--- config.mk ---
export PLATFORM = asap7
export DESIGN_NAME = tempsense_sar_ctrl
export DESIGN_NICKNAME = d
export VERILOG_FILES = /design/src/rtl/tempsense_sar_ctrl.sv
export SDC_FILE = /design/constraint.sdc
export NUM_CORES = 1
export LEC_CHECK = 0
export BUFFER_PORTS_ARGS = -buffer_cell BUFx2_ASAP7_75t_R
export CAP_MARGIN = 20
export CORE_ASPECT_RATIO = 0.6
export CORE_MARGIN = 1.5
export CORE_UTILIZATION = 25
export CORNER = TC
export DETAILED_ROUTE_END_ITERATION = 10
export HOLD_SLACK_MARGIN = 10.0
export MAX_ROUTING_LAYER = M5
export SLEW_MARGIN = 20
export SYNTH_ARGS = -nofsm -noshare
export SYNTH_HDL_FRONTEND = slang
export SYNTH_SLANG_ARGS = --single-unit
--- constraint.sdc ---
# times in ps, capacitances in fF
create_clock -name clk -period 330 [get_ports clk]
set_input_delay 33 -clock clk [delete_from_list [all_inputs] [get_ports clk]]
set_output_delay 33 -clock clk [all_outputs]
set_load 3 [all_outputs]
--- src/rtl/tempsense_sar_ctrl.sv ---
// SAR conversion sequencer for the tempsense delay-line core: precharge/discharge/measure
// per bit, MSB first, with single-shot and continuous modes.
module tempsense_sar_ctrl #(
  parameter int N_VDAC   = 6,
  parameter int MEAS_CYC = 2,
  parameter int GAP_CYC  = 16
) (
  input  logic              clk,
  input  logic              reset,
  input  logic              i_start,
  input  logic              i_continuous,
  input  logic              i_tempdelay,
  output logic [N_VDAC-1:0] o_dac_data,
  output logic              o_dac_en,
  output logic              o_precharge_n,
  output logic [N_VDAC-1:0] o_result,
  output logic              o_valid,
  output logic              o_clip,
  output logic              o_busy
);

  localparam int CMAX = (MEAS_CYC > GAP_CYC) ? MEAS_CYC : GAP_CYC;
  localparam int CW   = $clog2(CMAX + 1);
  localparam int BW   = (N_VDAC > 1) ? $clog2(N_VDAC) : 1;

  typedef enum logic [2:0] {
    S_IDLE, S_PRECHARGE, S_DISCHARGE, S_MEASURE, S_SAMPLE, S_DONE, S_WAIT
  } state_t;

  state_t            state, state_nx;
  logic [N_VDAC-1:0] trial;
  logic [N_VDAC-1:0] bit_mask;
  logic [BW-1:0]     bit_idx;
  logic [CW-1:0]     cnt;
  logic [1:0]        td_sync;
  logic [N_VDAC-1:0] result;
  logic              clip;
  logic              valid;

  assign bit_mask = N_VDAC'(1) << bit_idx;

  always_comb begin
    state_nx      = state;
    o_dac_data    = '1;
    o_precharge_n = 1'b0;
    o_dac_en      = 1'b1;
    o_busy        = 1'b1;
    case (state)
      S_IDLE: begin
        o_dac_en = 1'b0;
        o_busy   = 1'b0;
        if (i_start || i_continuous) state_nx = S_PRECHARGE;
      end
      S_PRECHARGE: state_nx = S_DISCHARGE;
      S_DISCHARGE: begin
        o_dac_data    = '0;
        o_precharge_n = 1'b1;
        state_nx      = S_MEASURE;
      end
      S_MEASURE: begin
        o_dac_data    = trial | bit_mask;
        o_precharge_n = 1'b1;
        if (cnt == CW'(MEAS_CYC - 1)) state_nx = S_SAMPLE;
      end
      S_SAMPLE: begin
        o_dac_data    = trial | bit_mask;
        o_precharge_n = 1'b1;
        state_nx      = (bit_idx == '0) ? S_DONE : S_PRECHARGE;
      end
      S_DONE: state_nx = i_continuous ? S_WAIT : S_IDLE;
      S_WAIT: begin
        if (cnt == CW'(GAP_CYC - 1)) state_nx = i_continuous ? S_PRECHARGE : S_IDLE;
      end
      default: state_nx = S_IDLE;
    endcase
  end

  always_ff @(posedge clk) begin
    if (reset) begin
      state   <= S_IDLE;
      trial   <= '0;
      bit_idx <= '0;
      cnt     <= '0;
      td_sync <= '0;
      result  <= '0;
      clip    <= 1'b0;
      valid   <= 1'b0;
    end else begin
      state   <= state_nx;
      td_sync <= {td_sync[0], i_tempdelay};
      valid   <= (state == S_DONE);
      // counter restarts on every state change; only MEASURE and WAIT look at it
      cnt     <= (state_nx == state) ? cnt + CW'(1) : '0;
      case (state)
        S_IDLE, S_WAIT: begin
          if (state_nx == S_PRECHARGE) begin
            trial   <= '0;
            bit_idx <= BW'(N_VDAC - 1);
          end
        end
        S_SAMPLE: begin
          trial[bit_idx] <= td_sync[1];
          if (bit_idx != '0) bit_idx <= bit_idx - BW'(1);
        end
        S_DONE: begin
          result <= trial;
          clip   <= (trial == '0) || (trial == '1);
        end
        default: ;
      endcase
    end
  end

  assign o_result = result;
  assign o_clip   = clip;
  assign o_valid  = valid;

endmodule
# Word level (Yosys, flattened, before mapping)
# Index checks and enable logic that the tools add are counted.
# op_classes
add_sub_neg	2
order_cmp	2
reduce_logical	14
n_eq_ne	13
n_mux	18
bitwise_logic	2
shifts	1
# op_table
op	n
$pmux 6 s2	2
$mux 3	7
$pmux 3 s7	1
$eq 3x3->1 const B	3
$bwmux 6	1
$eq 3x1->1 const B	2
$eq 3x2->1 const B	2
$eq 6x6->1 const B	1
$logic_not 3->1	2
$logic_not 6->1	1
$mux 6	1
$or 6x6->6	1
$pmux 3 s2	1
$reduce_or 2->1	3
$shl 1x3->6 const A	1
$add 5x1->5 const B	1
$eq 5x1->1 const B	1
$eq 5x4->1 const B	1
$lt 3x4->1 const B	1
$mux 1	4
$ne 2x2->1 const B	2
$demux 1 s3	1
$eq 3x3->1	1
$ge 3x1->1 const B	1
9 further kinds	10
# word_totals
word_cells	60
input_bits	5
ff_bits	27

# Depth between registers and ports, before layout
# Gate-level depths: netlist (run 1).
# logic_depth
word_depth	6
ltp_mapped	7
mapped_depth_nobuf	5

# Least setup slack after synthesis (run 1)
# No wires, ideal clock.
# synth_path
path_type	reg2reg
from	register cnt[1]
to	register bit_idx[0]
setup_time_ps	20.6
slack_ps	27.9
arrival_ps	281.5
t_required_ps	309.4
synth_period_minus_slack_ps	302.1
path_stages_with_launch	7
path_cell_list	DFFHQNx1 > OR4x1 > OR3x1 > AO32x1 > BUFx6f > OR5x1 > NAND2x2
# synth_between
elab_chain_len	6
elab_cells_between_ends	8
classes_between	eq/ne: 4; mux: 3; reduce/logical: 1
# synth_lines
item	line_no	rtl
from (decl)	34	logic [CW-1:0] cnt;
from (signal assigned)	93	cnt <= (state_nx == state) ? cnt + CW'(1) : '0;
$eq 5x4->1 or $eq 5x1->1 (tied branches)	72, 63	
$mux 3, on equally long branches	72, 63	
$pmux 3 s7 *	48	case (state)
$eq 3x1->1 *	96	if (state_nx == S_PRECHARGE) begin
$ne 2x2->1 (no source line) *	--	
$reduce_and 3->1 (no source line) *	--	
to (signal assigned)	98	bit_idx <= BW'(N_VDAC - 1);
to (signal assigned)	103	if (bit_idx != '0) bit_idx <= bit_idx - BW'(1);
to (decl)	33	logic [BW-1:0] bit_idx;
# Mark *: on every way between the ends. The rest lies on a longest branch, timed or not.
# A chain may end at the register's enable or synchronous reset.

# Worst setup path after layout (run 1)
# layout_path
from	register state[0]
to	output port o_dac_data[5]
# layout_between
elab_chain_len	3
elab_cells_between_ends	5
classes_between	eq/ne: 3; mux: 1; reduce/logical: 1
# layout_lines
item	line_no	rtl
from (decl)	30	state_t state, state_nx;
from (signal assigned)	89	state <= state_nx;
$eq 3x3->1 or $eq 3x2->1 (tied branches)	48	
$reduce_or 2->1 (no source line)	--	
$pmux 6 s2 *	48	
to (decl)	13	output logic [N_VDAC-1:0] o_dac_data,
# Marked as above.

==> impl_metrics.yaml, run 1 <==
timing:
  max_freq_mhz: 3130
  slew_violations: 0
  slew_headroom_pct: 72.6
  finalSetupViolations: 0
  fin_hold_ws_ps: 13.5
  worst_pin_slew_ps: 87.7
  finalHoldViolations: 0
  finalSetupTns_ps: 0
  period_share_pct: 96.7
  rsz0062_at_grt: "no"
  fin_skew_ps: 2.95
  min_period_ps: 319
run_status:
  status: "finished clean"
worst_setup_path:
  endpoint_kind: "output port"
  worst_setup_path_start_kind: "flop"
  cp_max_fo: 12
  path_class: "reg2out"
  required_ps: 297
  critPathArrivalTime_ps: 286
power:
  p_leak_nw: 25.2
  power_density_nw_per_um2: 8860
  ir_worst_vdd_uv: 2280
global_route:
  grt_pass1_vias: 1580
  grt_pass1_wl_um: 783
  overflow: 0
  grt_max_degree: 18
  grt.total_usage_pct: 4.98
clocking:
  clock_latency_ps: 56
  cts_sinks: 27
  ctsLongestPathBuffers: 2
  cts_buffers: 3
  htree_levels: 1
  cts_tree: "built"
  clkTransAtPathRegs_ps: 29
  root_buffer: "BUFx4"
final_layout:
  multiInputGateArea_um2: 12.0
  fin_util_pct: 31.2
  diodes: 0
  nets: 224
  layout_common_cells: "INVx1, DFFHQNx1, BUFx2"
  regArea_um2: 7.87
  drive_above_1_share_pct: 38.1
  syn_to_final_growth_pct: 19.9
  final_common_cell: "INVx1"
  nFillCells: 367
detailed_routing:
  via_per_inst: 6.49
  postRouteAntennaNets: 0
  wl_um: 486
  drc: 0
  vias: 1753
  drt-initial-drc-count: 44
  dr.pass1.iters: 3
  wl_per_cell_um: 1.80
placed_design:
  gp_congestion: 0.586
  port_buffers: 21
  dpl.hpwl_um: 374
yosys:
  seq_area_frac_synth_pct: 35.5
  synth_top_area_share_pct: 35.5
  synth_area_per_cell_um2: 0.121
  syn_nets: 189
  synth_top_cell_by_area: "DFFHQNx1"
  yosysWarnings: 1
  ys_types: 29
  ys_ff_latch: 27
  synth_area_leaders: "DFFHQNx1, AO32x1, INVx1"
  synth_area_um2: 22.2
  syn_inst: 184
die:
  start_util_pct: 26.0
  core-area_um2: 85.3
  rows: 26
  die_h_um: 10.3
  io_pins: 22
  die_area_um2: 156
  chipWidth_um: 15.2
job:
  maxCapViolations: 0
worst_hold_path:
  hold_class: "in2reg"
[cells in the mapped netlist]
| cell | n |
|---|---|
| OAI21x1 | 1 |
| OA33x2 | 2 |
| AND4x1 | 2 |
| AOI221x1 | 2 |
| AO21x1 | 9 |
| XOR2x2 | 1 |
| BUFx3 | 2 |
| XNOR2x2 | 1 |
| BUFx6f | 2 |
| OR3x1 | 15 |
| DFFHQNx1 | 27 |
| NOR2x1 | 7 |
| AOI211x1 | 2 |
| OA221x2 | 1 |
| OR2x2 | 3 |
| NOR3x1 | 2 |
| INVx1 | 31 |
| OR5x1 | 1 |
| BUFx2 | 8 |
| AND3x1 | 12 |
| OA21x2 | 7 |
| NAND3x1 | 1 |
| AO221x1 | 1 |
| AND2x2 | 15 |
| AO32x1 | 12 |
| NAND2x1 | 4 |
| OR4x1 | 6 |
| NAND2x2 | 1 |
| OA211x2 | 6 |
[worst paths after layout]
kind,start,end,slack (ps),cells after the start
setup / recovery,state[0]$_SDFF_PP0_,o_dac_data[5],11,7
hold / removal,reset,td_sync[1]$_SDFF_PP0_,13,3
setup reg to reg,state[1]$_SDFF_PP0_,trial[1]$_SDFFE_PP0P_,13,8
hold reg to reg,td_sync[0]$_SDFF_PP0_,td_sync[1]$_SDFF_PP0_,49,1
[repair_timing]
action	CTS	global route
endpoints found under the hold margin	5	0
pin swaps	0	0
hold buffers	3	0
cloned	0	0
setup buffers	3	1
endpoints found under the setup margin	1	1
gates resized for setup	0	1
[power breakdown]
group / total, mW / switching [mW] / internal, mW
sequential: 0.108 / 0.00575 / 0.102
combinational: 0.0682 / 0.0356 / 0.0326
clock: 0.0600 / 0.0307 / 0.0293
total: 0.236 / 0.0721 / 0.164
[final cells by class]
| cell class | instances | area share, % |
|---|---|---|
| multi-input cells | 114 | 45.0 |
| flip-flops and latches | 27 | 29.6 |
| repair buffers | 42 | 12.7 |
| well taps | 52 | 5.70 |
| inverters | 31 | 5.09 |
| clock buffers | 4 | 1.92 |
[flip-flops by register name, summed over array words and instances (netlist names)]
| register | cells |
|---|---|
| bit_idx | 3 |
| cnt | 5 |
| o_clip | 1 |
| o_result | 6 |
| o_valid | 1 |
| state | 3 |
| td_sync | 2 |
| trial | 6 |
[cell families (layout without fill, tap and decap cells)]
logic type / after synthesis / in the layout / synth area share (%)
XOR/XNOR: 2 / 2 / 1.44
AND/OR/NAND/NOR: 69 / 69 / 29.1
AO/OA/AOI/OAI: 43 / 43 / 23.2
flip-flops: 27 / 27 / 35.5
buffers and inverters: 43 / 77 / 10.8
[metrics by stage]
stage | total power, mW | std cells | instance area (um2) | setup slack (ps)
6_report | 0.236 | 270 | 26.6 | 10.9
5_1_grt | 0.243 | 270 | 26.6 | 3.12
4_1_cts | 0.236 | 269 | 26.5 | 2.79
3_5_place_dp | 0.177 | 259 | 25.5 | 38.8
3_3_place_gp | 0.177 | 259 | 25.5 | 43.9
2_1_floorplan | 0.166 | 184 | 22.2 | 27.9
[critical path: stages, from the launching register on]
cell      delay [ps]
DFFHQNx1          58
BUFx3             27
AND2x2            26
AND2x4            26
OR2x2             28
AO32x1            31
INVx1              9
BUFx2             23
[per-layer routing]
metal  global-route usage [%]  vias up  wire, um
M1                          -      714         -
M2                       10.7      912       236
M3                       5.28      118       172
M7                          -        -         0
M5                      0.234        0         4
M4                       2.76        9        73
M6                          -        0         0
(Power assumes the default switching activity.)
==> inputs of run 2 (changes only) <==
==> constraint.sdc (replaced) <==
# times in ps, capacitances in fF
create_clock -name clk -period 330 [get_ports clk]
set_input_delay 16.5 -clock clk [delete_from_list [all_inputs] [get_ports clk]]
set_output_delay 16.5 -clock clk [all_outputs]
set_load 3 [all_outputs]
==> run 2 against run 1 <==
  * First-iteration DRC count grew 93%
  * Via count grew 1.8%
  * Clock power shrank 18%
  * Worst setup slack lost 0.050 ps
  * Final area shrank 1.7%
  * Non-clock buffer count shrank 2
  * Final cell count shrank 0.74%
  * Total power shrank 4.6%
  * Clock-buffer cell count is the same
  * Critical path depth is the same
  * Critical path type unchanged
  * Largest power group unchanged
==> impl_metrics.yaml, run 2 (same netlist as run 1, synthesis figures left out) <==
detailed_routing:
  postRouteAntennaNets: 0
  vias: 1784
  m4_length_um: 55
  drt-initial-drc-count: 85
  wl_m3_um: 172
  m2_length_um: 249
  wl_per_cell_um: 1.80
  via_per_inst: 6.66
  wl_um: 482
  dr.pass1.iters: 4
  drc: 0
timing:
  min_period_ps: 319
  worst_pin_slew_ps: 121
  max_freq_mhz: 3130
  finalSetupViolations: 0
  period_share_pct: 96.7
  slew_headroom_pct: 62.3
  finalSetupTns_ps: 0
  finalHoldViolations: 0
  fin_hold_ws_ps: 23.5
  rsz0062_at_grt: "no"
  slew_violations: 0
  fin_skew_ps: 2.89
placed_design:
  placedCellCount: 257
  port_buffers: 21
  gp_congestion: 0.600
  dpl.hpwl_um: 379
power:
  combPwrFrac_pct: 31.3
  power.internal_mw: 0.154
  ir_worst_vdd_uv: 2140
  seqPwrFrac_pct: 46.7
  swShare_pct: 31.5
  clkPwrFrac_pct: 21.9
  p_total_mw: 0.225
  p_leak_nw: 24.2
  power_density_nw_per_um2: 8600
  power.switching_mw: 0.0710
worst_setup_path:
  reg2reg_depth: 6
  critPathArrivalTime_ps: 303
  path_class: "reg2out"
  required_ps: 314
  worst_setup_path_start_kind: "flop"
  endpoint_kind: "output port"
  cp_max_fo: 12
final_layout:
  final_cell_count_no_fill: 268
  drive_above_1_share_pct: 38.0
  nets: 222
  syn_to_final_growth_pct: 17.9
  layout_common_cells: "INVx1, BUFx2, DFFHQNx1"
  nFillCells: 396
  diodes: 0
  fin_util_pct: 30.7
  final_common_cell: "INVx1"
clocking:
  cts_buffers: 3
  clkTransAtPathRegs_ps: 28
  cts_sinks: 27
  cts_tree: "built"
  clock_latency_ps: 56
  htree_levels: 1
  root_buffer: "BUFx4"
  ctsLongestPathBuffers: 2
global_route:
  overflow: 0
  grt_max_degree: 20
  grt_pass1_wl_um: 760
  grt_pass1_vias: 1528
  grt.total_usage_pct: 4.83
die:
  start_util_pct: 26.0
  die_h_um: 10.3
  io_pins: 22
  core-area_um2: 85.3
  die_area_um2: 156
  rows: 26
  chipWidth_um: 15.2
job:
  maxCapViolations: 0
worst_hold_path:
  hold_class: "in2reg"
  whs_path_depth: 5
run_status:
  status: "finished clean"
-- run 2: critical path: stages, from the launching register on --
cell	delay [ps]
DFFHQNx1	57
BUFx3	32
AND2x2	29
AND2x2	33
OR2x2	32
AO32x1	30
INVx1	9
BUFx2	23
-- run 2: cell type report --
| cell class | count | area (um2) | area share, % |
|---|---|---|---|
| Multi-Input combinational cell | 114 | 11.9 | 45.6 |
| Sequential cell | 27 | 7.89 | 30.1 |
| Timing Repair Buffer | 40 | 3.11 | 11.9 |
| Tap cell | 52 | 1.52 | 5.79 |
| Inverter | 31 | 1.36 | 5.18 |
| Clock buffer | 4 | 0.379 | 1.45 |
-- run 2: per-stage QoR --
stage | worst slack [ps] | instance area, um2
after CTS | 2.61 | 26.1
after global placement | 35.1 | 25.3
after floorplan | 27.9 | 22.2
final | 10.9 | 26.2
after detailed placement | 31.1 | 25.3
after global routing | 1.71 | 26.2
-- run 2: power groups by stage --
stage               Clock [mW]  Combinational, mW  Sequential (mW)
global placement             0             0.0688            0.110
detailed placement           0             0.0690            0.109
floorplan                    0             0.0558            0.110
global route            0.0529             0.0737            0.105
CTS                     0.0501             0.0704            0.105
finish                  0.0494             0.0705            0.105
-- run 2: path summary, 6_finish.rpt --
| check | slack [ps] | to | start |
|---|---|---|---|
| max | 11 | o_dac_data[5] | state[0]$_SDFF_PP0_ |
| min | 23 | bit_idx[0]$_SDFFE_PP0P_ | reset |
| max reg2reg | 25 | trial[1]$_SDFFE_PP0P_ | cnt[3]$_SDFF_PP0_ |
| min reg2reg | 49 | td_sync[1]$_SDFF_PP0_ | td_sync[0]$_SDFF_PP0_ |
-- run 2: layer usage --
metal / track usage (%) / share of wire (%)
M2: 11.4 / 52
M3: 4.90 / 36
M4: 1.80 / 11
M5: 0.313 / 1.0
M6: - / 0
M7: - / 0
-- run 2: repair_timing --
item | 4_1_cts | 5_1_grt
pin swaps | 0 | 0
gates resized for setup | 1 | 0
endpoints found under the hold margin | 7 | 0
setup buffers | 0 | 1
hold buffers | 6 | 0
setup endpoints to repair | 1 | 1
==> inputs of run 3 (changes only) <==
- CELL_PAD_IN_SITES_DETAIL_PLACEMENT: unset -> 0
- CELL_PAD_IN_SITES_GLOBAL_PLACEMENT: unset -> 1
- PLACE_DENSITY_LB_ADDON: unset -> 0.1
==> run 3 against run 2 <==
  * Critical path depth is the same
  * Die area unchanged
  * Flip-flop and latch count is the same
  * Sequential power is essentially flat
  * First-iteration DRC count down 34%
  * Combinational power up 4.5%
  * Clock power rose by 3%
  * Sequential share of layout area fell by 0.57 points
  * Critical endpoint unchanged
  * Largest cell class unchanged
  * Highest routed layer unchanged
==> impl_metrics.yaml, run 3 (same netlist as run 1, synthesis figures left out) <==
worst_setup_path:
  reg2reg_depth: 6
  critical_path.top_delay_family: "simple AND/OR/NAND/NOR gates"
  r2r_start: "cnt[3]$_SDFF_PP0_"
  critPathArrivalTime_ps: 293
  cp.buffers_inverters: 3
  slowest_stage: "DFFHQNx1"
  crit_path_start: "state[1]$_SDFF_PP0_"
  required_ps: 314
  worst_setup_path_start_kind: "flop"
  crit_path_max_incr_delay_ps: 62
  cp_max_fo: 16
  r2r_end: "bit_idx[1]$_SDFFE_PP0P_"
  path_class: "reg2out"
  cp.depth: 7
  r2r_slack_ps: 28
  endpoint_kind: "output port"
  cp_cell_sequence: "BUFx6f, AND2x2, AND2x4, OR2x2, AO32x1, INVx1, BUFx2"
  endpoint: "o_dac_data[5]"
global_route:
  grt.total_usage_pct: 5.65
  overflow: 0
  grt_pass1_vias: 1692
  grt_pass1_wl_um: 867
  grt_max_degree: 20
clocking:
  clkTransAtPathRegs_ps: 30
  cts_sinks: 27
  clock_latency_ps: 56
  ctsLongestPathBuffers: 2
  root_buffer: "BUFx4"
  cts_buffers: 3
  cts_tree: "built"
  htree_levels: 1
die:
  io_pins: 22
  rows: 26
  start_util_pct: 26.0
  core-area_um2: 85.3
  chipWidth_um: 15.2
  die_h_um: 10.3
  die_area_um2: 156
run_status:
  status: "finished clean"
final_layout:
  multiInputGateArea_um2: 12.0
  syn_to_final_growth_pct: 19.9
  regArea_um2: 7.87
  nets: 226
  final_common_cell: "INVx1"
  diodes: 0
  drive_above_1_share_pct: 38.6
  layout_common_cells: "INVx1, BUFx2, DFFHQNx1"
  nFillCells: 403
detailed_routing:
  wl_um: 537
  wl_per_cell_um: 1.97
  drc: 0
  postRouteAntennaNets: 0
  dr.pass1.iters: 3
  m2_length_um: 276
  wl_m3_um: 218
  vias: 1817
  drt-initial-drc-count: 56
  m4_length_um: 29
  via_per_inst: 6.68
timing:
  slew_violations: 0
  rsz0062_at_grt: "no"
  worst_pin_slew_ps: 125
  period_share_pct: 93.9
  finalHoldViolations: 0
  slew_headroom_pct: 60.8
  min_period_ps: 310
  fin_hold_ws_ps: 20.5
  fin_ws_ps: 20.3
  max_freq_mhz: 3230
  finalSetupViolations: 0
  fin_skew_ps: 3.05
  finalSetupTns_ps: 0
power:
  power_density_nw_per_um2: 8610
  p_total_mw: 0.229
  ir_worst_vdd_uv: 1910
  p_leak_nw: 25.0
placed_design:
  post-place-ws_ps: 31.3
  dpl.hpwl_um: 408
  port_buffers: 21
  gp_congestion: 0.543
worst_hold_path:
  hold_class: "in2reg"
job:
  maxCapViolations: 0
==> run 3: worst min path at each step <==
stage / slack [ps] / depth (start not counted) / start / end
5_1_grt: 20 / 5 / reset / bit_idx[0]$_SDFFE_PP0P_
4_1_cts: 19 / 5 / reset / bit_idx[0]$_SDFFE_PP0P_
3_5_place_dp: 39 / 2 / i_tempdelay / td_sync[0]$_SDFF_PP0_
3_3_place_gp: 39 / 2 / i_tempdelay / td_sync[0]$_SDFF_PP0_
6_report: 20 / 5 / reset / bit_idx[0]$_SDFFE_PP0P_
2_1_floorplan: 23 / 1 / i_tempdelay / td_sync[0]$_SDFF_PP0_
==> run 3: area by class of cell <==
| type | instances | area share (%) |
|---|---|---|
| inverter | 31 | 5.09 |
| sequential | 27 | 29.6 |
| timing repair buffer | 44 | 13.2 |
| tap | 52 | 5.70 |
| clock buffer | 4 | 1.42 |
| multi-input combinational | 114 | 45.0 |
==> run 3: metal layers <==
metal  GRT usage [%]  up-vias  part of all wire [%]
M1                 -      718                     -
M2              11.3     1025                    51
M3              7.28       60                    41
M4              1.87       14                   5.4
M5             0.860        0                   2.2
M6                 -        0                     0
M7                 -        -                     0
==> run 3: power breakdown <==
part           switching [mW]  total [mW]  internal, mW
Combinational          0.0392      0.0737        0.0345
Sequential            0.00288       0.105         0.102
Clock                  0.0311      0.0508        0.0197
==> run 3: through the flow <==
stage	utilization, %	instances	instance area (um2)
after CTS	31.0	271	26.4
after detailed placement	29.9	260	25.5
after global placement	29.9	260	25.5
after floorplan	-	184	22.2
final	31.2	272	26.6
after global routing	31.2	272	26.6
==> run 3: worst reg2reg max path: cells and delay by family (launching register included) <==
family                 cells  stage delay [ps]
and+or+nand+nor            3              118
DFF                        1               59
buffers and inverters      1               46
AOI/OAI and AO/OA          2               80
==> run 3: repair_timing <==
item,4_1_cts,5_1_grt
hold buffers,6,0
resized for setup,0,3
gates cloned,0,0
setup buffers,1,1
hold endpoints to repair,7,0
setup endpoints to repair,1,1
